This design was run with a modified .lib file in place of the original IHP SG13G2 PDK's. Gate delays, capacitances and power were changed (see the excerpt below), so these are not the results of the original IHP SG13G2. The PDK's .lef, .gds and wire RC files are unchanged.

$ cat src/rtl/message_pkg.sv
// Definitions shared by the message slicer and stitcher: slot ordering and toggle handshake.
// Pure declarations, no logic; out_nd idles at TOGGLE_RESET_LEVEL and flips once per word.
package message_pkg;

  localparam logic TOGGLE_RESET_LEVEL = 1'b0;

  typedef enum logic {
    ST_IDLE = 1'b0,
    ST_GAP  = 1'b1
  } pace_state_e;

  // The k-th narrow word of a group lives in slot n_slices-1-k (top slice travels first).
  function automatic int unsigned slot_idx(input int unsigned n_slices, input int unsigned k);
    return n_slices - 1 - k;
  endfunction

endpackage

$ cat src/rtl/message_fifo.sv
// Single-clock FIFO with combinational head; push visible to pop the cycle after it lands.
// A push while full is ignored unless a pop happens in the same cycle; pop on empty is ignored.
module message_fifo #(
  parameter int WIDTH     = 64,
  parameter int DEPTH     = 8,
  parameter int LOG_DEPTH = 3
) (
  input  logic             clk,
  input  logic             rst_n,
  input  logic             push,
  input  logic [WIDTH-1:0] push_dat,
  input  logic             pop,
  output logic [WIDTH-1:0] pop_dat,
  output logic             full,
  output logic             empty
);

  localparam int PW = LOG_DEPTH + 1;

  logic [WIDTH-1:0] mem_q [DEPTH];
  logic [PW-1:0]    wr_ptr_q, wr_ptr_d;
  logic [PW-1:0]    rd_ptr_q, rd_ptr_d;
  logic             do_push, do_pop;

  // Extra pointer MSB distinguishes full from empty when the index bits match.
  assign empty   = (wr_ptr_q == rd_ptr_q);
  assign full    = (wr_ptr_q[LOG_DEPTH] != rd_ptr_q[LOG_DEPTH]) &&
                   (wr_ptr_q[LOG_DEPTH-1:0] == rd_ptr_q[LOG_DEPTH-1:0]);
  assign pop_dat = mem_q[rd_ptr_q[LOG_DEPTH-1:0]];

  always_comb begin
    do_pop   = pop && !empty;
    do_push  = push && (!full || do_pop);
    wr_ptr_d = wr_ptr_q + PW'(do_push);
    rd_ptr_d = rd_ptr_q + PW'(do_pop);
  end

  always_ff @(posedge clk or negedge rst_n) begin
    if (!rst_n) begin
      wr_ptr_q <= '0;
      rd_ptr_q <= '0;
    end else begin
      wr_ptr_q <= wr_ptr_d;
      rd_ptr_q <= rd_ptr_d;
    end
  end

  always_ff @(posedge clk) begin
    if (do_push) mem_q[wr_ptr_q[LOG_DEPTH-1:0]] <= push_dat;
  end

endmodule

$ cat src/rtl/message_stitcher.sv
// Packs N_SLICES narrow words into one wide word, queues it, and emits it as an out_nd toggle.
// Toggle one cycle after the completing word at best, then at most one per MIN_GAP; overflow drops and sets error.
module message_stitcher
  import message_pkg::*;
#(
  parameter int N_SLICES       = 2,
  parameter int WIDTH          = 32,
  parameter int FIFO_DEPTH     = 8,
  parameter int LOG_FIFO_DEPTH = 3,
  parameter int MIN_GAP        = 2
) (
  input  logic                      clk,
  input  logic                      rst_n,
  input  logic [WIDTH-1:0]          in_data,
  input  logic                      in_nd,
  input  logic                      flush,
  output logic [WIDTH*N_SLICES-1:0] out_data,
  output logic                      out_nd,
  output logic                      error
);

  localparam int OW = WIDTH * N_SLICES;
  localparam int CW = $clog2(N_SLICES);
  localparam int GW = $clog2(MIN_GAP + 1);

  logic [OW-1:0] data_q, data_d, word_w;
  logic [CW-1:0] cnt_q, cnt_d;
  logic          last_w, push, pop;
  logic          error_q, error_d;

  logic [OW-1:0] fifo_dat;
  logic          fifo_full, fifo_empty;

  pace_state_e   state_q, state_d;
  logic [GW-1:0] gap_q, gap_d;
  logic [OW-1:0] out_data_q, out_data_d;
  logic          out_nd_q, out_nd_d;

  // Unwritten slots stay zero because the accumulator is cleared on every push.
  always_comb begin
    word_w = data_q;
    if (in_nd) word_w[slot_idx(N_SLICES, 32'(cnt_q))*WIDTH +: WIDTH] = in_data;
    last_w = in_nd && (cnt_q == CW'(N_SLICES - 1));
    push   = last_w || (flush && (in_nd || (cnt_q != '0)));
    if (push) begin
      cnt_d  = '0;
      data_d = '0;
    end else begin
      cnt_d  = cnt_q + CW'(in_nd);
      data_d = word_w;
    end
    error_d = error_q | (push && fifo_full && !pop);
  end

  message_fifo #(
    .WIDTH    (OW),
    .DEPTH    (FIFO_DEPTH),
    .LOG_DEPTH(LOG_FIFO_DEPTH)
  ) u_fifo (
    .clk     (clk),
    .rst_n   (rst_n),
    .push    (push),
    .push_dat(word_w),
    .pop     (pop),
    .pop_dat (fifo_dat),
    .full    (fifo_full),
    .empty   (fifo_empty)
  );

  always_comb begin
    state_d    = state_q;
    gap_d      = gap_q;
    out_data_d = out_data_q;
    out_nd_d   = out_nd_q;
    pop        = 1'b0;
    case (state_q)
      ST_IDLE: begin
        if (!fifo_empty) begin
          pop        = 1'b1;
          out_data_d = fifo_dat;
          out_nd_d   = ~out_nd_q;
          gap_d      = GW'(MIN_GAP - 1);
          if (MIN_GAP > 1) state_d = ST_GAP;
        end
      end
      ST_GAP: begin
        gap_d = gap_q - GW'(1);
        if (gap_q <= GW'(1)) state_d = ST_IDLE;
      end
      default: state_d = ST_IDLE;
    endcase
  end

  always_ff @(posedge clk or negedge rst_n) begin
    if (!rst_n) begin
      data_q     <= '0;
      cnt_q      <= '0;
      error_q    <= 1'b0;
      state_q    <= ST_IDLE;
      gap_q      <= '0;
      out_data_q <= '0;
      out_nd_q   <= TOGGLE_RESET_LEVEL;
    end else begin
      data_q     <= data_d;
      cnt_q      <= cnt_d;
      error_q    <= error_d;
      state_q    <= state_d;
      gap_q      <= gap_d;
      out_data_q <= out_data_d;
      out_nd_q   <= out_nd_d;
    end
  end

  assign out_data = out_data_q;
  assign out_nd   = out_nd_q;
  assign error    = error_q;

endmodule

$ cat config.mk
export PLATFORM = ihp-sg13g2
export DESIGN_NAME = message_stitcher
export DESIGN_NICKNAME = d
export VERILOG_FILES = /design/src/rtl/message_pkg.sv /design/src/rtl/message_fifo.sv /design/src/rtl/message_stitcher.sv
export SDC_FILE = /design/constraint.sdc
export NUM_CORES = 1
export LEC_CHECK = 0
export ABC_AREA = 1
export BUFFER_PORTS_ARGS = -buffer_cell sg13g2_buf_2
export CORE_MARGIN = 25
export CORE_UTILIZATION = 40
export CTS_CLUSTER_SIZE = 8
export DETAILED_ROUTE_END_ITERATION = 10
export GPL_TIMING_DRIVEN = 1
export LIB_FILES = /design/modified/sg13g2_stdcell_typ_1p20V_25C.lib
export PLACE_DENSITY = 0.57
export SLEW_MARGIN = 20
export SYNTH_ARGS = -nofsm -noshare
export SYNTH_HDL_FRONTEND = slang
export SYNTH_HIERARCHICAL = 1
export SYNTH_SLANG_ARGS = --single-unit
$ cat constraint.sdc
create_clock -name clk -period 5.1 [get_ports clk]
set_clock_uncertainty 0.05 [all_clocks]
set_input_delay 0.765 -clock clk [delete_from_list [all_inputs] [get_ports clk]]
set_output_delay 0.765 -clock clk [all_outputs]
set_load 0.01 [all_outputs]
$ cat ihp-sg13g2_excerpts/config.mk
# Excerpt of ihp-sg13g2/config.mk
# A value set with ?= is a default, which the design's own settings replace.
export DONT_USE_CELLS += \
sg13g2_lgcp_1 \
sg13g2_sighold \
sg13g2_slgcp_1 \
sg13g2_dfrbp_2
export MIN_ROUTING_LAYER    ?= Metal2
export MAX_ROUTING_LAYER    ?= Metal5
$ cat ihp-sg13g2_excerpts/tech.lef
# Excerpt of ihp-sg13g2/lef/sg13g2_tech.lef
LAYER Metal2
  TYPE ROUTING ;
  DIRECTION VERTICAL ;
  PITCH 0.48 ;
  WIDTH 0.20 ;
END Metal2
LAYER Metal3
  TYPE ROUTING ;
  DIRECTION HORIZONTAL ;
  PITCH 0.42 ;
  WIDTH 0.20 ;
END Metal3
LAYER Metal4
  TYPE ROUTING ;
  DIRECTION VERTICAL ;
  PITCH 0.48 ;
  WIDTH 0.20 ;
END Metal4
LAYER Metal5
  TYPE ROUTING ;
  DIRECTION HORIZONTAL ;
  PITCH 0.42 ;
  WIDTH 0.20 ;
END Metal5
# Excerpt of ihp-sg13g2/lef/sg13g2_stdcell.lef
SITE CoreSite
  CLASS CORE ;
  SIZE 0.48 BY 3.78 ;
END CoreSite
$ cat ihp-sg13g2_excerpts/setRC.tcl
# Excerpt of ihp-sg13g2/setRC.tcl
# Resistance in kohm and capacitance in pF, per um of wire. Final timing uses extracted values instead.
set_layer_rc -layer Metal2 -resistance 2.53519E-03 -capacitance 1.69121E-04
set_layer_rc -layer Metal3 -resistance 1.54329E-03 -capacitance 1.82832E-04
set_layer_rc -layer Metal4 -resistance 6.31424E-04 -capacitance 1.66454E-04
set_layer_rc -layer Metal5 -resistance 6.84051E-04 -capacitance 8.57431E-05
set_wire_rc -signal -resistance 2.07259E-03 -capacitance 1.73072E-04
set_wire_rc -clock -resistance 2.48603E-03 -capacitance 1.44812E-04
$ cat ihp-sg13g2_excerpts/modified/cells.lib
/* modified .lib (not the original values) */
/* An excerpt, not the whole library; the values are the modified ones that the flow read. Cells:
   for some kinds of gate, the type with the most instances after synthesis (run 1). Some cells of
   the worst setup path after layout (run 1) are included. Delay tables are given for some arcs of
   that path, cut to the rows and columns near its slews and loads. The other tables are samples,
   cut to their first index points. Everything else is left out. */
/* /design/modified/sg13g2_stdcell_typ_1p20V_25C.lib (modified) */
library (sg13g2_stdcell_typ_1p20V_25C) {
  delay_model : table_lookup;
  capacitive_load_unit (1,pf);
  leakage_power_unit : "1pW";
  time_unit : "1ns";
  voltage_unit : "1V";
  nom_voltage : 1.2;
  power_lut_template (POWER_7x7ds1) {
    variable_1 : input_transition_time;
    variable_2 : total_output_net_capacitance;
  }
  lu_table_template (TIMING_DELAY_7x7ds1) {
    variable_1 : input_net_transition;
    variable_2 : total_output_net_capacitance;
  }
  power_lut_template (passive_POWER_7x1ds1) {
    variable_1 : input_transition_time;
  }
  cell (sg13g2_a21o_1) {
    area : 12.7008;
    cell_leakage_power : 281.767;
    pin (X) {
      direction : "output";
      function : "((A1*A2)+B1)";
      timing () {
        related_pin : "A1";
        timing_sense : positive_unate;
        timing_type : combinational;
        cell_rise (TIMING_DELAY_7x7ds1) {
          index_1 ("0.0186, 0.0966");
          index_2 ("0.001, 0.0234");
          values ( \
            "0.107422, 0.201442", \
            "0.155135, 0.24932" \
          );
        }
      }
    }
    pin (A1) {
      direction : "input";
      capacitance : 0.00241865;
      rise_capacitance : 0.00241188;
      fall_capacitance : 0.00242542;
    }
    pin (A2) {
      direction : "input";
      capacitance : 0.00249853;
      rise_capacitance : 0.00253774;
      fall_capacitance : 0.00245932;
    }
    pin (B1) {
      direction : "input";
      capacitance : 0.00234215;
      rise_capacitance : 0.0023994;
      fall_capacitance : 0.00228491;
    }
  }
  cell (sg13g2_and3_1) {
    area : 12.7008;
    cell_leakage_power : 178.928;
    pin (X) {
      direction : "output";
      function : "(A*B*C)";
      timing () {
        related_pin : "A";
        timing_sense : positive_unate;
        timing_type : combinational;
        cell_rise (TIMING_DELAY_7x7ds1) {
          index_1 ("0.0186, 0.0966, 0.174");
          index_2 ("0.001, 0.0234, 0.039");
          values ( \
            "0.129457, 0.238332, 0.301638", \
            "0.175248, 0.284858, 0.348579", \
            "0.208583, 0.320403, 0.384156" \
          );
        }
      }
    }
    pin (A) {
      direction : "input";
      capacitance : 0.00261179;
      rise_capacitance : 0.00260446;
      fall_capacitance : 0.00261911;
    }
    pin (B) {
      direction : "input";
      capacitance : 0.00258984;
      rise_capacitance : 0.00263323;
      fall_capacitance : 0.00254646;
    }
    pin (C) {
      direction : "input";
      capacitance : 0.00259815;
      rise_capacitance : 0.00265391;
      fall_capacitance : 0.0025424;
    }
  }
  cell (sg13g2_buf_1) {
    area : 7.2576;
    cell_leakage_power : 219.531;
    pin (X) {
      direction : "output";
      function : "A";
      timing () {
        related_pin : "A";
        timing_sense : positive_unate;
        timing_type : combinational;
        cell_rise (TIMING_DELAY_7x7ds1) {
          index_1 ("0.0186, 0.0966, 0.174, 0.3294");
          index_2 ("0.039, 0.0648");
          values ( \
            "0.152535, 0.221586", \
            "0.18516, 0.254102", \
            "0.205769, 0.274828", \
            "0.236339, 0.305085" \
          );
        }
      }
    }
    pin (A) {
      direction : "input";
      capacitance : 0.00224076;
      rise_capacitance : 0.0022698;
      fall_capacitance : 0.00221171;
    }
  }
  cell (sg13g2_dfrbpq_1) {
    area : 48.9888;
    cell_leakage_power : 576.883;
    pin (Q) {
      direction : "output";
      function : "IQ";
      timing () {
        related_pin : "CLK";
        timing_sense : non_unate;
        timing_type : rising_edge;
        cell_rise (TIMING_DELAY_7x7ds1) {
          index_1 ("0.0186, 0.0966, 0.174");
          index_2 ("0.001, 0.0234");
          values ( \
            "0.137555, 0.194969", \
            "0.170617, 0.228538", \
            "0.193206, 0.25102" \
          );
        }
      }
    }
    pin (CLK) {
      direction : "input";
      capacitance : 0.00196647;
      rise_capacitance : 0.00210824;
      fall_capacitance : 0.00180108;
      internal_power () {
        rise_power (passive_POWER_7x1ds1) {
          index_1 ("0.0186, 0.0966, 0.174");
          values ( \
            "0.0132562, 0.0127926, 0.0128243" \
          );
        }
      }
    }
    pin (D) {
      direction : "input";
      capacitance : 0.00100793;
      rise_capacitance : 0.00100077;
      fall_capacitance : 0.0010151;
    }
    pin (RESET_B) {
      direction : "input";
      capacitance : 0.00361153;
      rise_capacitance : 0.00361858;
      fall_capacitance : 0.00360565;
    }
    ff (IQ,IQN) {
      clear : "RESET_B'";
      clocked_on : "CLK";
      next_state : "D";
    }
  }
  cell (sg13g2_inv_1) {
    area : 5.4432;
    cell_leakage_power : 105.845;
    pin (Y) {
      direction : "output";
      function : "!(A)";
      timing () {
        related_pin : "A";
        timing_sense : negative_unate;
        timing_type : combinational;
        cell_fall (TIMING_DELAY_7x7ds1) {
          index_1 ("0.0186, 0.0966, 0.174, 0.3294, 0.6408");
          index_2 ("0.001, 0.0234, 0.039");
          values ( \
            "0.0202815, 0.0735912, 0.10874", \
            "0.0404779, 0.120207, 0.158592", \
            "0.0514149, 0.154933, 0.200095", \
            "0.0652475, 0.206897, 0.265157", \
            "0.0842176, 0.283654, 0.362594" \
          );
        }
      }
    }
    pin (A) {
      direction : "input";
      capacitance : 0.00212191;
      rise_capacitance : 0.00216021;
      fall_capacitance : 0.00208363;
    }
  }
  cell (sg13g2_mux2_1) {
    area : 18.144;
    cell_leakage_power : 492.678;
    pin (X) {
      direction : "output";
      function : "(!S*A0)+(S*A1)";
      timing () {
        related_pin : "A0";
        timing_sense : positive_unate;
        timing_type : combinational;
        cell_rise (TIMING_DELAY_7x7ds1) {
          index_1 ("0.0186, 0.0966, 0.174");
          index_2 ("0.001, 0.0234");
          values ( \
            "0.0637652, 0.120764", \
            "0.0924288, 0.149696", \
            "0.111934, 0.169922" \
          );
        }
      }
      internal_power () {
        related_pin : "S";
        rise_power (POWER_7x7ds1) {
          index_1 ("0.0186, 0.0966");
          index_2 ("0.001, 0.0234, 0.039");
          values ( \
            "0.0147951, 0.0154155, 0.0154603", \
            "0.0146463, 0.0152352, 0.0153304" \
          );
        }
      }
    }
    pin (A0) {
      direction : "input";
      capacitance : 0.00230786;
      rise_capacitance : 0.0023431;
      fall_capacitance : 0.00227261;
    }
    pin (A1) {
      direction : "input";
      capacitance : 0.00239423;
      rise_capacitance : 0.00242933;
      fall_capacitance : 0.00235913;
    }
    pin (S) {
      direction : "input";
      capacitance : 0.00419176;
      rise_capacitance : 0.00423017;
      fall_capacitance : 0.00415334;
    }
  }
  cell (sg13g2_nand2_1) {
    area : 7.2576;
    cell_leakage_power : 109.682;
    pin (Y) {
      direction : "output";
      function : "!(A*B)";
      timing () {
        related_pin : "A";
        timing_sense : negative_unate;
        timing_type : combinational;
        cell_fall (TIMING_DELAY_7x7ds1) {
          index_1 ("0.0186, 0.0966");
          index_2 ("0.001, 0.0234");
          values ( \
            "0.0304508, 0.125383", \
            "0.0534605, 0.167255" \
          );
        }
      }
      internal_power () {
        related_pin : "B";
        rise_power (POWER_7x7ds1) {
          index_1 ("0.0186, 0.0966, 0.174");
          index_2 ("0.001, 0.0234");
          values ( \
            "0.00193733, 0.00208386", \
            "0.00178582, 0.00194866", \
            "0.00190137, 0.00188742" \
          );
        }
      }
    }
    pin (A) {
      direction : "input";
      capacitance : 0.00227988;
      rise_capacitance : 0.00231284;
      fall_capacitance : 0.00224693;
    }
    pin (B) {
      direction : "input";
      capacitance : 0.00235271;
      rise_capacitance : 0.00244586;
      fall_capacitance : 0.00225956;
    }
  }
  cell (sg13g2_nor2_1) {
    area : 7.2576;
    cell_leakage_power : 129.361;
    pin (Y) {
      direction : "output";
      function : "!(A+B)";
      timing () {
        related_pin : "B";
        timing_sense : negative_unate;
        timing_type : combinational;
        cell_rise (TIMING_DELAY_7x7ds1) {
          index_1 ("0.0186, 0.0966, 0.174");
          index_2 ("0.039, 0.0648");
          values ( \
            "0.291514, 0.458987", \
            "0.331521, 0.499639", \
            "0.37056, 0.538598" \
          );
        }
      }
    }
    pin (A) {
      direction : "input";
      capacitance : 0.00246295;
      rise_capacitance : 0.00243987;
      fall_capacitance : 0.00248604;
    }
    pin (B) {
      direction : "input";
      capacitance : 0.00236444;
      rise_capacitance : 0.00242414;
      fall_capacitance : 0.00230473;
    }
  }
  cell (sg13g2_o21ai_1) {
    area : 9.072;
    cell_leakage_power : 244.415;
    pin (Y) {
      direction : "output";
      function : "!((A1+A2)*B1)";
      timing () {
        related_pin : "A1";
        timing_sense : negative_unate;
        timing_type : combinational;
        cell_rise (TIMING_DELAY_7x7ds1) {
          index_1 ("0.0186, 0.0966");
          index_2 ("0.001, 0.0234");
          values ( \
            "0.0868939, 0.290715", \
            "0.123953, 0.332842" \
          );
        }
      }
    }
    pin (A1) {
      direction : "input";
      capacitance : 0.00367499;
      rise_capacitance : 0.00377596;
      fall_capacitance : 0.00357402;
    }
    pin (A2) {
      direction : "input";
      capacitance : 0.00364125;
      rise_capacitance : 0.00384502;
      fall_capacitance : 0.00343749;
    }
    pin (B1) {
      direction : "input";
      capacitance : 0.0034985;
      rise_capacitance : 0.00359659;
      fall_capacitance : 0.00340041;
    }
  }
  cell (sg13g2_or2_1) {
    area : 9.072;
    cell_leakage_power : 197.619;
    pin (X) {
      direction : "output";
      function : "(A+B)";
      timing () {
        related_pin : "A";
        timing_sense : positive_unate;
        timing_type : combinational;
        cell_rise (TIMING_DELAY_7x7ds1) {
          index_1 ("0.0186, 0.0966");
          index_2 ("0.001, 0.0234, 0.039");
          values ( \
            "0.049039, 0.106437, 0.144223", \
            "0.0813714, 0.139224, 0.177057" \
          );
        }
      }
    }
    pin (A) {
      direction : "input";
      capacitance : 0.00195031;
      rise_capacitance : 0.00194285;
      fall_capacitance : 0.00195777;
    }
    pin (B) {
      direction : "input";
      capacitance : 0.00181472;
      rise_capacitance : 0.00185568;
      fall_capacitance : 0.00177376;
    }
  }
  cell (sg13g2_tiehi) {
    area : 7.2576;
    cell_leakage_power : 118.455;
    pin (L_HI) {
      direction : "output";
      function : "1";
    }
  }
  cell (sg13g2_xnor2_1) {
    area : 14.5152;
    cell_leakage_power : 303.837;
    pin (Y) {
      direction : "output";
      function : "!(A^B)";
      timing () {
        related_pin : "A";
        timing_sense : non_unate;
        timing_type : combinational;
        cell_rise (TIMING_DELAY_7x7ds1) {
          index_1 ("0.0186, 0.0966");
          index_2 ("0.001, 0.0234");
          values ( \
            "0.0669072, 0.22929", \
            "0.100783, 0.268857" \
          );
        }
      }
    }
    pin (A) {
      direction : "input";
      capacitance : 0.00556557;
      rise_capacitance : 0.00559843;
      fall_capacitance : 0.00553271;
    }
    pin (B) {
      direction : "input";
      capacitance : 0.00503743;
      rise_capacitance : 0.00505851;
      fall_capacitance : 0.00501634;
    }
  }
}
The following results are with the modified .lib, not the original.
==> Word-level counts from Yosys, hierarchy flattened <==
Memory sizes are Yosys's and may differ from the RTL's. A register that Yosys moved wholly into a read port is not among the register bits.
Index checks and enable logic that the tools add are counted.
{ "totals": {"output_inout_bits": 66, "inputBits": 36, "mem_bits_rw": 512, "wordCells": 53, "memories": 1, "reg_bits": 78} }
{ "classes": {"n_lt_le_gt_ge": 1, "bitwise_logic": 4, "n_mux": 12, "n_eq_ne": 4, "reduce_logical": 15, "n_addsub": 6, "shifts": 2} }
{ "mem_list": {"columns": ["name", "depth", "word_bits", "read_ports", "rd_ports_with_merged_regs", "write_ports", "line_no", "source"], "rows": [
  ["u_fifo.mem_q", 8, 64, 1, 1, 1, "message_fifo.sv:20", "logic [WIDTH-1:0] mem_q [DEPTH];"]
]} }
{ "ops": {"columns": ["operator", "count"], "rows": [
  ["64-bit 2-to-1 mux", 2],
  ["64-bit bitwise mux", 1],
  ["32-bit by 34-bit variable shift with 64-bit output (first input constant)", 1],
  ["32-bit by 34-bit indexed part select with 64-bit output", 1],
  ["32-bit negation with 34-bit output", 1],
  ["4-bit by 1-bit adder with 4-bit output", 2],
  ["1-bit logical AND", 7],
  ["1-bit 2-to-1 mux", 6],
  ["4-bit == test", 1],
  ["1-bit logical NOT", 4],
  ["2-bit case mux with 2 select lines", 1],
  ["3-bit == test", 1],
  ["1-bit logical OR", 3],
  ["1-bit NOT", 3],
  ["2-bit by 1-bit <= comparator with 1-bit output (second input constant)", 1],
  ["2-bit 2-to-1 mux", 1],
  ["2-bit != test (second input constant)", 1],
  ["1-bit case mux with 2 select lines", 1],
  ["2-bit AND reduction", 1],
  ["1-bit by 1-bit subtractor with 2-bit output (first input constant)", 1],
  ["2-bit by 1-bit subtractor with 2-bit output (second input constant)", 1],
  ["1-bit adder", 1],
  ["1-bit != test", 1],
  ["1-bit OR", 1]
]} }

==> Longest topological paths before layout <==
Gate-level depths: netlist (run 1).
{ "depth": {"depth_word": 8, "ltp_mapped": 22, "ltp_nobuf": 15} }

==> Hierarchy <==
Netlist (run 1), hierarchy kept.
{ "by_module_without_submodules": {"columns": ["module", "area_each_um2", "seq_area_each_um2", "cells_per_inst", "instances"], "rows": [
  ["message_fifo", 49968.6, 25474.2, 3255, 1],
  ["message_stitcher", 10675.9, 6564.5, 570, 1]
]} }

==> Worst setup path before layout (run 1) <==
Ideal clock, no wire load.
{ "synth_timing": {"path_type": "input to register", "startpoint": "input in_nd", "endpoint": "register u_fifo.wr_ptr_q[3]", "stages": 16, "arrival_ns": 1.823, "path_buffers": 7, "path_slack_ns": 3.123, "setup_time_ns": 0.104, "required_time_ns": 4.946, "cell_sequence": "nand2_2 > buf_8 > nand2b_2 > nand2_2 > buf_8 > buf_8 > inv_1 > nand3_1 > buf_2 > nor2b_2 > buf_8 > nand2_2 > buf_16 > buf_16 > nand2_2 > nand2_1"} }
{ "synth_between": {"elab_chain_len": 5, "elab_cells_between_ends": 6, "cone_classes": "add/sub: 1; reduce/logical: 5"} }
{ "synth_rtl": {"columns": ["item", "line_no", "source"], "rows": [
  ["from (decl)", "message_stitcher.sv:15", "input logic in_nd,"],
  ["1-bit logical OR", "message_stitcher.sv:44", "push = last_w || (flush && (in_nd || (cnt_q != '0)));"],
  ["1-bit logical AND", "message_stitcher.sv:44", null],
  ["1-bit logical OR (*)", "message_stitcher.sv:44", null],
  ["net push", "message_stitcher.sv:28", "logic last_w, push, pop;"],
  ["1-bit logical AND (*)", "message_fifo.sv:33", "do_push = push && (!full || do_pop);"],
  ["4-bit by 1-bit adder with 4-bit output (*)", "message_fifo.sv:34", "wr_ptr_d = wr_ptr_q + PW'(do_push);"],
  ["net u_fifo.wr_ptr_d[3]", "message_fifo.sv:21", "logic [PW-1:0] wr_ptr_q, wr_ptr_d;"],
  ["to (signal assigned)", "message_fifo.sv:43", "wr_ptr_q <= wr_ptr_d;"],
  ["to (decl)", "message_fifo.sv:21", null]
]} }
Mark *: on every way through the listed nets, which the timed path passes. The rest lies on a longest branch.
A chain may end at the register's enable or synchronous reset.

==> Worst setup path in the final report (run 1) <==
{ "layout_timing": {"startpoint": "register u_fifo.rd_ptr_q[1]", "endpoint": "memory u_fifo.mem_q[6][24]"} }
{ "layout_between": {"elab_chain_len": 8, "elab_cells_between_ends": 12, "cone_classes": "eq/ne: 2; mux: 4; reduce/logical: 6"} }
{ "layout_rtl": {"columns": ["item", "line_no", "source"], "rows": [
  ["from (decl)", "message_fifo.sv:22", "logic [PW-1:0] rd_ptr_q, rd_ptr_d;"],
  ["from (signal assigned)", "message_fifo.sv:44", "rd_ptr_q <= rd_ptr_d;"],
  ["4-bit == test (*)", "message_fifo.sv:26", "assign empty = (wr_ptr_q == rd_ptr_q);"],
  ["net fifo_empty", "message_stitcher.sv:32", "logic fifo_full, fifo_empty;"],
  ["1-bit 2-to-1 mux", "message_stitcher.sv:78", "if (!fifo_empty) begin"],
  ["1-bit 2-to-1 mux", "message_stitcher.sv:76", "case (state_q)"],
  ["1-bit logical AND (*)", "message_fifo.sv:32", "do_pop = pop && !empty;"],
  ["1-bit logical OR (*)", "message_fifo.sv:33", null],
  ["1-bit logical AND (*)", "message_fifo.sv:33", null],
  ["1-bit 2-to-1 mux (*)", "message_fifo.sv:49", "if (do_push) mem_q[wr_ptr_q[LOG_DEPTH-1:0]] <= push_dat;"],
  ["1-bit 2-to-1 mux (not written as such) (*)", "message_fifo.sv:49", null],
  ["to (decl)", "message_fifo.sv:20", null]
]} }
Marks and branches as above.

==> Cells and area after synthesis (run 1), for the excerpt's cell types <==
{ "synth_cells_by_type": {"columns": ["cell_type", "count", "area_um2"], "rows": [
  ["nand2_1", 1500, 10886.4],
  ["dfrbpq_1", 654, 32038.7],
  ["o21ai_1", 257, 2331.5],
  ["buf_1", 184, 1335.4],
  ["nor2_1", 135, 979.8],
  ["mux2_1", 129, 2340.6],
  ["inv_1", 77, 419.1],
  ["xnor2_1", 6, 87.1],
  ["a21o_1", 1, 12.7],
  ["and3_1", 1, 12.7],
  ["or2_1", 1, 9.1],
  ["tiehi", 1, 7.3],
  ["other types (16)", 879, 10184.2],
  ["total", 3825, 60644.5]
]} }

==> Slew, load and delay along the final worst setup path (run 1) <==
Loads are pin plus wire capacitance. Wire resistance can move a delay away from a plain table lookup.
{ "layout_launch": {"path_type": "register to register", "launch_clk_at_ns": 0.3224} }
{ "layout_arcs": {"columns": ["cell_type", "pins", "edge_in_out", "wire_delay_in_ns", "in_slew_ns", "fanout", "load_cap_pF", "cell_delay_ns"], "rows": [
  ["dfrbpq_1", "CLK -> Q", "rise -> rise", 0.0000, 0.0225, 3, 0.0152, 0.1756],
  ["buf_1", "A -> X", "rise -> rise", 0.0001, 0.0617, 7, 0.0458, 0.1877],
  ["buf_1", "A -> X", "rise -> rise", 0.0011, 0.1837, 8, 0.0614, 0.2660],
  ["nand2_1", "B -> Y", "rise -> fall", 0.0002, 0.2441, 1, 0.0027, 0.0937],
  ["nand2_1", "B -> Y", "fall -> rise", 0.0000, 0.0554, 1, 0.0056, 0.0541],
  ["nor2_2", "A -> Y", "rise -> fall", 0.0000, 0.0424, 3, 0.0100, 0.0499],
  ["nand3_1", "A -> Y", "fall -> rise", 0.0001, 0.0338, 2, 0.0078, 0.0512],
  ["inv_1", "A -> Y", "rise -> fall", 0.0001, 0.0628, 1, 0.0028, 0.0371],
  ["nor2_1", "B -> Y", "fall -> rise", 0.0000, 0.0238, 7, 0.0616, 0.4397],
  ["inv_1", "A -> Y", "rise -> fall", 0.0001, 0.5781, 1, 0.0030, 0.0972],
  ["nand4_1", "B -> Y", "fall -> rise", 0.0000, 0.0875, 3, 0.0109, 0.0913],
  ["nand2_1", "A -> Y", "rise -> fall", 0.0001, 0.0893, 2, 0.0081, 0.0866],
  ["nor2b_1", "A -> Y", "fall -> rise", 0.0001, 0.0672, 4, 0.0204, 0.1934],
  ["nand3_1", "A -> Y", "rise -> fall", 0.0002, 0.2091, 7, 0.0449, 0.4019],
  ["buf_1", "A -> X", "fall -> fall", 0.0003, 0.3944, 8, 0.0549, 0.2617],
  ["buf_1", "A -> X", "fall -> fall", 0.0013, 0.1693, 6, 0.0520, 0.2165],
  ["buf_1", "A -> X", "fall -> fall", 0.0015, 0.1593, 8, 0.0474, 0.2033],
  ["nand2_1", "A -> Y", "fall -> rise", 0.0023, 0.1462, 1, 0.0038, 0.0638],
  ["nand2_1", "A -> Y", "rise -> fall", 0.0000, 0.0496, 1, 0.0033, 0.0501]
]} }
{ "layout_path_end": {"arrival_ns": 3.3505, "required_time_ns": 5.2746, "path_slack_ns": 1.9240} }

The following results are with the modified .lib, not the original.
==> results of run 1 <==
## layout by cell type (no fill, tap or decap), drive strengths merged
master  count
dfrbpq    654
a21o        1
nand2b    258
xor2        2
tiehi     512
buf       673
or2         1
nand3     391
nor2b       4
nand2    1561
xnor2       6
nor3        1
mux2      129
nor2      136
and3        1
o21ai     257
inv        87
nand4       1
## worst max-delay path: cells and delay by family, from the launching register on
family / cells / cell delay, ns
simple gates: 11 / 1.56
flops: 1 / 0.18
buf+inv: 7 / 1.28
## power breakdown
group | switching [mW] | total (mW) | internal, mW
registers | 0.568 | 12.2 | 11.7
logic | 3.06 | 6.25 | 3.18
clock network | 1.44 | 6.36 | 4.91
## path summary, 6_finish.rpt
| check | endpoint | slack [ns] | from | cells after the start |
|---|---|---|---|---|
| worst min register to register | u_fifo/mem_q[2][35] | 0.20 | u_fifo/mem_q[2][35] | 2 |
| min in group asynchronous | out_data[40] | 0.61 | rst_n | 1 |
| worst max-delay path | u_fifo/mem_q[6][24] | 1.92 | u_fifo/rd_ptr_q[1] | 18 |
| worst min-delay path | u_fifo/mem_q[2][35] | 0.20 | u_fifo/mem_q[2][35] | 2 |
| max in group asynchronous | out_data[4] | 3.21 | rst_n | 6 |
| worst max register to register | u_fifo/mem_q[6][24] | 1.92 | u_fifo/rd_ptr_q[1] | 18 |
## routing by layer
layer,track usage (%),wire length (um),vias to the layer above
Metal1,-,-,13800
Metal2,18.8,63100,11500
Metal3,15.3,63400,313
Metal4,0.0489,2040,4
Metal5,0,25,-
## stage by stage
| stage | instances | hold slack, ns | setup WS, ns |
|---|---|---|---|
| floorplan | 4336 | 0.180 | 3.12 |
| global placement | 4561 | 0.190 | 2.09 |
| detailed placement | 4561 | 0.193 | 1.98 |
| CTS | 4675 | 0.199 | 1.97 |
| global route | 4675 | 0.209 | 1.67 |
| finish | 4675 | 0.195 | 1.92 |
## sequential cells by signal, summed over array words and instances, names as in the netlist
register	flops
u_fifo/mem_q	512
data_q	64
out_data	64
u_fifo/rd_ptr_q	4
u_fifo/wr_ptr_q	4
gap_q	2
cnt_q	1
error	1
out_nd	1
state_q	1
## kinds of logic after synthesis
family / synth area share, %
other: 0.0120
DFF: 52.8
buffers and inverters: 8.71
AOI/OAI and AO/OA: 3.87
xor gates and xnor gates: 0.191
muxes: 3.86
and+or+nand+nor: 30.5
## cell type report
class,count,area (um^2)
inverter,86,495
multi-input combinational,2749,23300
tie,512,3720
fill,9031,81000
sequential,654,32000
clock inverter,1,7.26
timing repair buffer,560,4250
clock buffer,113,5130
==> metrics.yaml, run 1 <==
status: "complete, but fails checks"
violations: "fanout limit"
clkLatencyLatePin_ns: 0.33
routed_wl_um: 128000
cp_slowest_cell: "nor2_1"
start_kind: "register"
yosys_warnings: 4
hold_viol: 0
grt_pass1_wl_um: 194000
grt_usage_pct: 8.48
synth.top_cells.by_count: "nand2_1, dfrbpq_1, nand3_1"
grt_overflow: 0
drtAntennaViolNets: 0
clkSinkCount: 654
clockBufferDepth: 3
nets: 4698
synth.avg_cell_area_um2: 15.9
drv_slew: 0
synthToLayoutAreaGrowth_pct: 13.7
final_area_um2: 68900
portBuffers: 101
initial_utilization_pct: 40.5
ir_drop_mv: 31.9
placed_cell_area_um2: 63800
drive_gt1_share_pct: 6.16
cts_root_buffer: "buf_16"
powerDensity_nw_per_um2: 360
grt_max_degree: 17
core-area_um2: 150000
netlist_area_um2: 60600
ys_seq_area_share_pct: 52.8
cts_setup_buffers: 0
max-slew-margin-rel_pct: 76.9
fmax_mhz: 315
die_y_um: 439
synth_top_area_share_pct: 52.8
hold_buffers: 0
taps: 0
post-route-util_pct: 46.0
die_area_um2: 193000
hold_class: "reg -> reg"
cp-end-kind: "register"
synth.most_common_cell: "nand2_1"
period_needed_ns: 3.18
hpwlAfterDp_um: 98500
vias: 25600
worst-path-max-fanout: 8
synth_seq_cells: 654
drt_iter0_markers: 1223
worstPathCellList: "buf_1, buf_1, nand2_1, nand2_1, nor2_2, nand3_1, inv_1, nor2_1, inv_1, nand4_1, nand2_1, nor2b_1, nand3_1, buf_1, buf_1, buf_1, nand2_1, nand2_1"
grt_pass1_vias: 26700
antennaDiodeCount: 0
tightest_slew_ns: 0.578
yosys.area.top_type: "dfrbpq_1"
gp_congestion: 0.506
fin_crit_sh_pct: 62.3
cts_tree: "done"
cts_resized: 0
cts_buffers: 99
maxCapViolCount: 0
syn_inst: 3825
yosys-top-cells-area: "dfrbpq_1, nand2_1, nand3_1"
route.detailed.drc: 0
drv_fanout: 1
htreeDepth: 4
die_w_um: 439
power.leakage_nw: 10500
rsz0062_at_grt: "no"
antenna_found_initial: 0
drt_first_pass_iters: 5
ios: 102
cts.clk_slew.worst_paths_ns: 0.02
crit_type: "reg -> reg"
finalSetupTns_ns: 0
arrival_ns: 3.35
critPathRequiredTime_ns: 5.27
setup_viol: 0
power_mw: 24.8
ys.flop_type: "dfrbpq_1"
synth_cell_type_count: 28
rows: 102
worst_path_largest_cell_delay_ns: 0.44
viasPerCell: 5.47
avgRoutedWirePerCell_um: 27.5
Power figures use the tool's default switching activity.
==> run 2, diff against run 1 <==
==> constraint.sdc (replaced) <==
create_clock -name clk -period 3.05 [get_ports clk]
set_clock_uncertainty 0.05 [all_clocks]
set_input_delay 0.4575 -clock clk [delete_from_list [all_inputs] [get_ports clk]]
set_output_delay 0.4575 -clock clk [all_outputs]
set_load 0.01 [all_outputs]
The following results are with the modified .lib, not the original.
==> run 2 against run 1 <==
Against the previous run: largest cell class unchanged; non-clock buffer count rose by 1; the flow still finishes with violations (fanout limit); critical path type unchanged; critical endpoint is now u_fifo/mem_q[5][11]; critical path depth unchanged; worst setup slack worse by 1.2 ns; routed wire length grew 2.8%; final cell count is essentially flat.
==> metrics.yaml, run 2 (synthesis gave the netlist of run 1 again) <==
status: "complete, but fails checks"
violations: "fanout limit"
routed_wl_um: 132000  # +2.8%
drv_slew: 0  # unchanged
cts_resized: 0  # unchanged
cp-end-kind: "register"
hold_class: "reg -> reg"
fmax_mhz: 434  # +38%
antennaDiodeCount: 0  # unchanged
maxCapViolCount: 0  # unchanged
clkSinkCount: 654  # unchanged
rsz0062_at_grt: "no"
htreeDepth: 4  # unchanged
clkLatencyLatePin_ns: 0.33  # about the same
vias: 25800  # +0.76%
period_needed_ns: 2.30  # -0.873 ns
drv_fanout: 1  # unchanged
ir_drop_mv: 37.9  # +19%
cts_tree: "done"
taps: 0  # unchanged
hpwlAfterDp_um: 99900  # +1.5%
rows: 102  # unchanged
power.leakage_nw: 10500  # about the same
fillCellCount: 8993  # -0.42%
initial_utilization_pct: 40.5  # unchanged
grt_usage_pct: 8.70  # +0.22 points
layout_commonest_cell: "nand2_1"
start_kind: "register"
nets: 4699  # +0.021%
crit_start: "u_fifo/rd_ptr_q[2]"
cts_root_buffer: "buf_16"
grt_max_degree: 17  # unchanged
setup_viol: 0  # unchanged
avgRoutedWirePerCell_um: 28.2  # +2.8%
cts_buffers: 99  # unchanged
viasPerCell: 5.51  # +0.74%
r2r_cells: 18  # unchanged
reg2reg_from: "u_fifo/rd_ptr_q[2]"
powerDensity_nw_per_um2: 604  # +67%
drt_iter0_markers: 1178  # -3.7%
hold_viol: 0  # unchanged
grt_pass1_wl_um: 198000  # +1.9%
metal3WireLength_um: 62700  # -1.0%
placed_cell_area_um2: 63900  # about the same
rrSetupSlack_ns: 0.75  # -1.18 ns
synthToLayoutAreaGrowth_pct: 13.8  # about the same
crit_type: "reg -> reg"
clockBufferDepth: 3  # unchanged
route.detailed.drc: 0  # unchanged
gp_congestion: 0.536  # +5.9%
antenna_found_initial: 1  # +1
finalSetupTns_ns: 0  # unchanged
cp-endpoint: "u_fifo/mem_q[5][11]"
wl_metal4_um: 2370  # +16%
ios: 102  # unchanged
power_mw: 41.6  # +68%
portBuffers: 101  # unchanged
drtAntennaViolNets: 0  # unchanged
arrival_ns: 2.47  # -0.88 ns
die_area_um2: 193000  # unchanged
cts_setup_buffers: 0  # unchanged
final_area_um2: 69000  # about the same
place_ws_ns: 0.688  # -1.29 ns
largest_register_ffs: 512  # unchanged
core-area_um2: 150000  # unchanged
worst-path-max-fanout: 8  # unchanged
final_cell_mix: "nand2_1, dfrbpq_1, tiehi, buf_1, nand3_1"
drive_gt1_share_pct: 6.33  # +0.17 points
grt_pass1_vias: 26600  # -0.53%
post-route-util_pct: 46.0  # about the same
tightest_slew_ns: 0.426  # -0.152 ns
regToRegEndpoint: "u_fifo/mem_q[5][11]"
critPathRequiredTime_ns: 3.22  # -2.05 ns
cts.clk_slew.worst_paths_ns: 0.03  # about the same
hold_buffers: 0  # unchanged
drt_first_pass_iters: 5  # unchanged
grt_overflow: 0  # unchanged
max-slew-margin-rel_pct: 83.0  # +6.1 points
finalWorstSetupSlack_ns: 0.747  # -1.18 ns
wl_metal2_um: 66500  # +5.5%
die_y_um: 439  # unchanged
fin_crit_sh_pct: 75.5  # +13 points
die_w_um: 439  # unchanged
[run 2: how the worst min path moves through the flow]
stage                              from                  end  slack [ns]  depth (start not counted)
global placement    u_fifo/mem_q[6][29]  u_fifo/mem_q[6][29]        0.19                          2
finish              u_fifo/mem_q[2][28]  u_fifo/mem_q[2][28]        0.19                          2
global route        u_fifo/mem_q[6][13]  u_fifo/mem_q[6][13]        0.21                          2
detailed placement  u_fifo/mem_q[2][28]  u_fifo/mem_q[2][28]        0.19                          2
floorplan           u_fifo/mem_q[2][43]  u_fifo/mem_q[2][43]        0.18                          2
CTS                 u_fifo/mem_q[2][28]  u_fifo/mem_q[2][28]        0.20                          2
[run 2: worst max-delay path, cell delays in order, from the launching register on]
cell,delay [ns]
dfrbpq_1,0.19
buf_1,0.12
inv_2,0.11
nand2_2,0.06
nand2_2,0.04
nor2_2,0.04
nand3_1,0.05
inv_1,0.04
nor2_1,0.09
inv_1,0.05
nand4_1,0.06
nand3_1,0.16
inv_2,0.07
nand2_2,0.20
inv_1,0.25
buf_1,0.25
buf_1,0.24
nand2_1,0.09
nand2_1,0.05
[run 2: layout make-up]
class | instances | area (um^2) | area share, %
Sequential cell | 654 | 32000 | 46.4
Clock buffer | 113 | 5130 | 7.43
Timing Repair Buffer | 561 | 4280 | 6.21
Multi-Input combinational cell | 2749 | 23300 | 33.8
Clock inverter | 1 | 7.26 | 0.0105
Inverter | 86 | 495 | 0.718
Tie cell | 512 | 3720 | 5.39
[run 2: metal layers]
metal	GRT usage (%)	vias up	share of wire, %
Metal1	-	13800	-
Metal2	19.8	11600	50
Metal3	15.2	412	47
Metal4	0.0425	15	1.8
Metal5	0.0955	-	0.37
[run 2: stage by stage]
stage,hold WS (ns),cells
after floorplan,0.180,4336
after global placement,0.190,4562
after detailed placement,0.193,4562
after CTS,0.199,4676
after global routing,0.206,4676
final,0.195,4676
[run 2: where the power goes]
group / internal [mW] / switching [mW]
clock: 8.21 / 2.44
sequential: 19.5 / 0.986
combinational: 5.34 / 5.14
total: 33.1 / 8.57
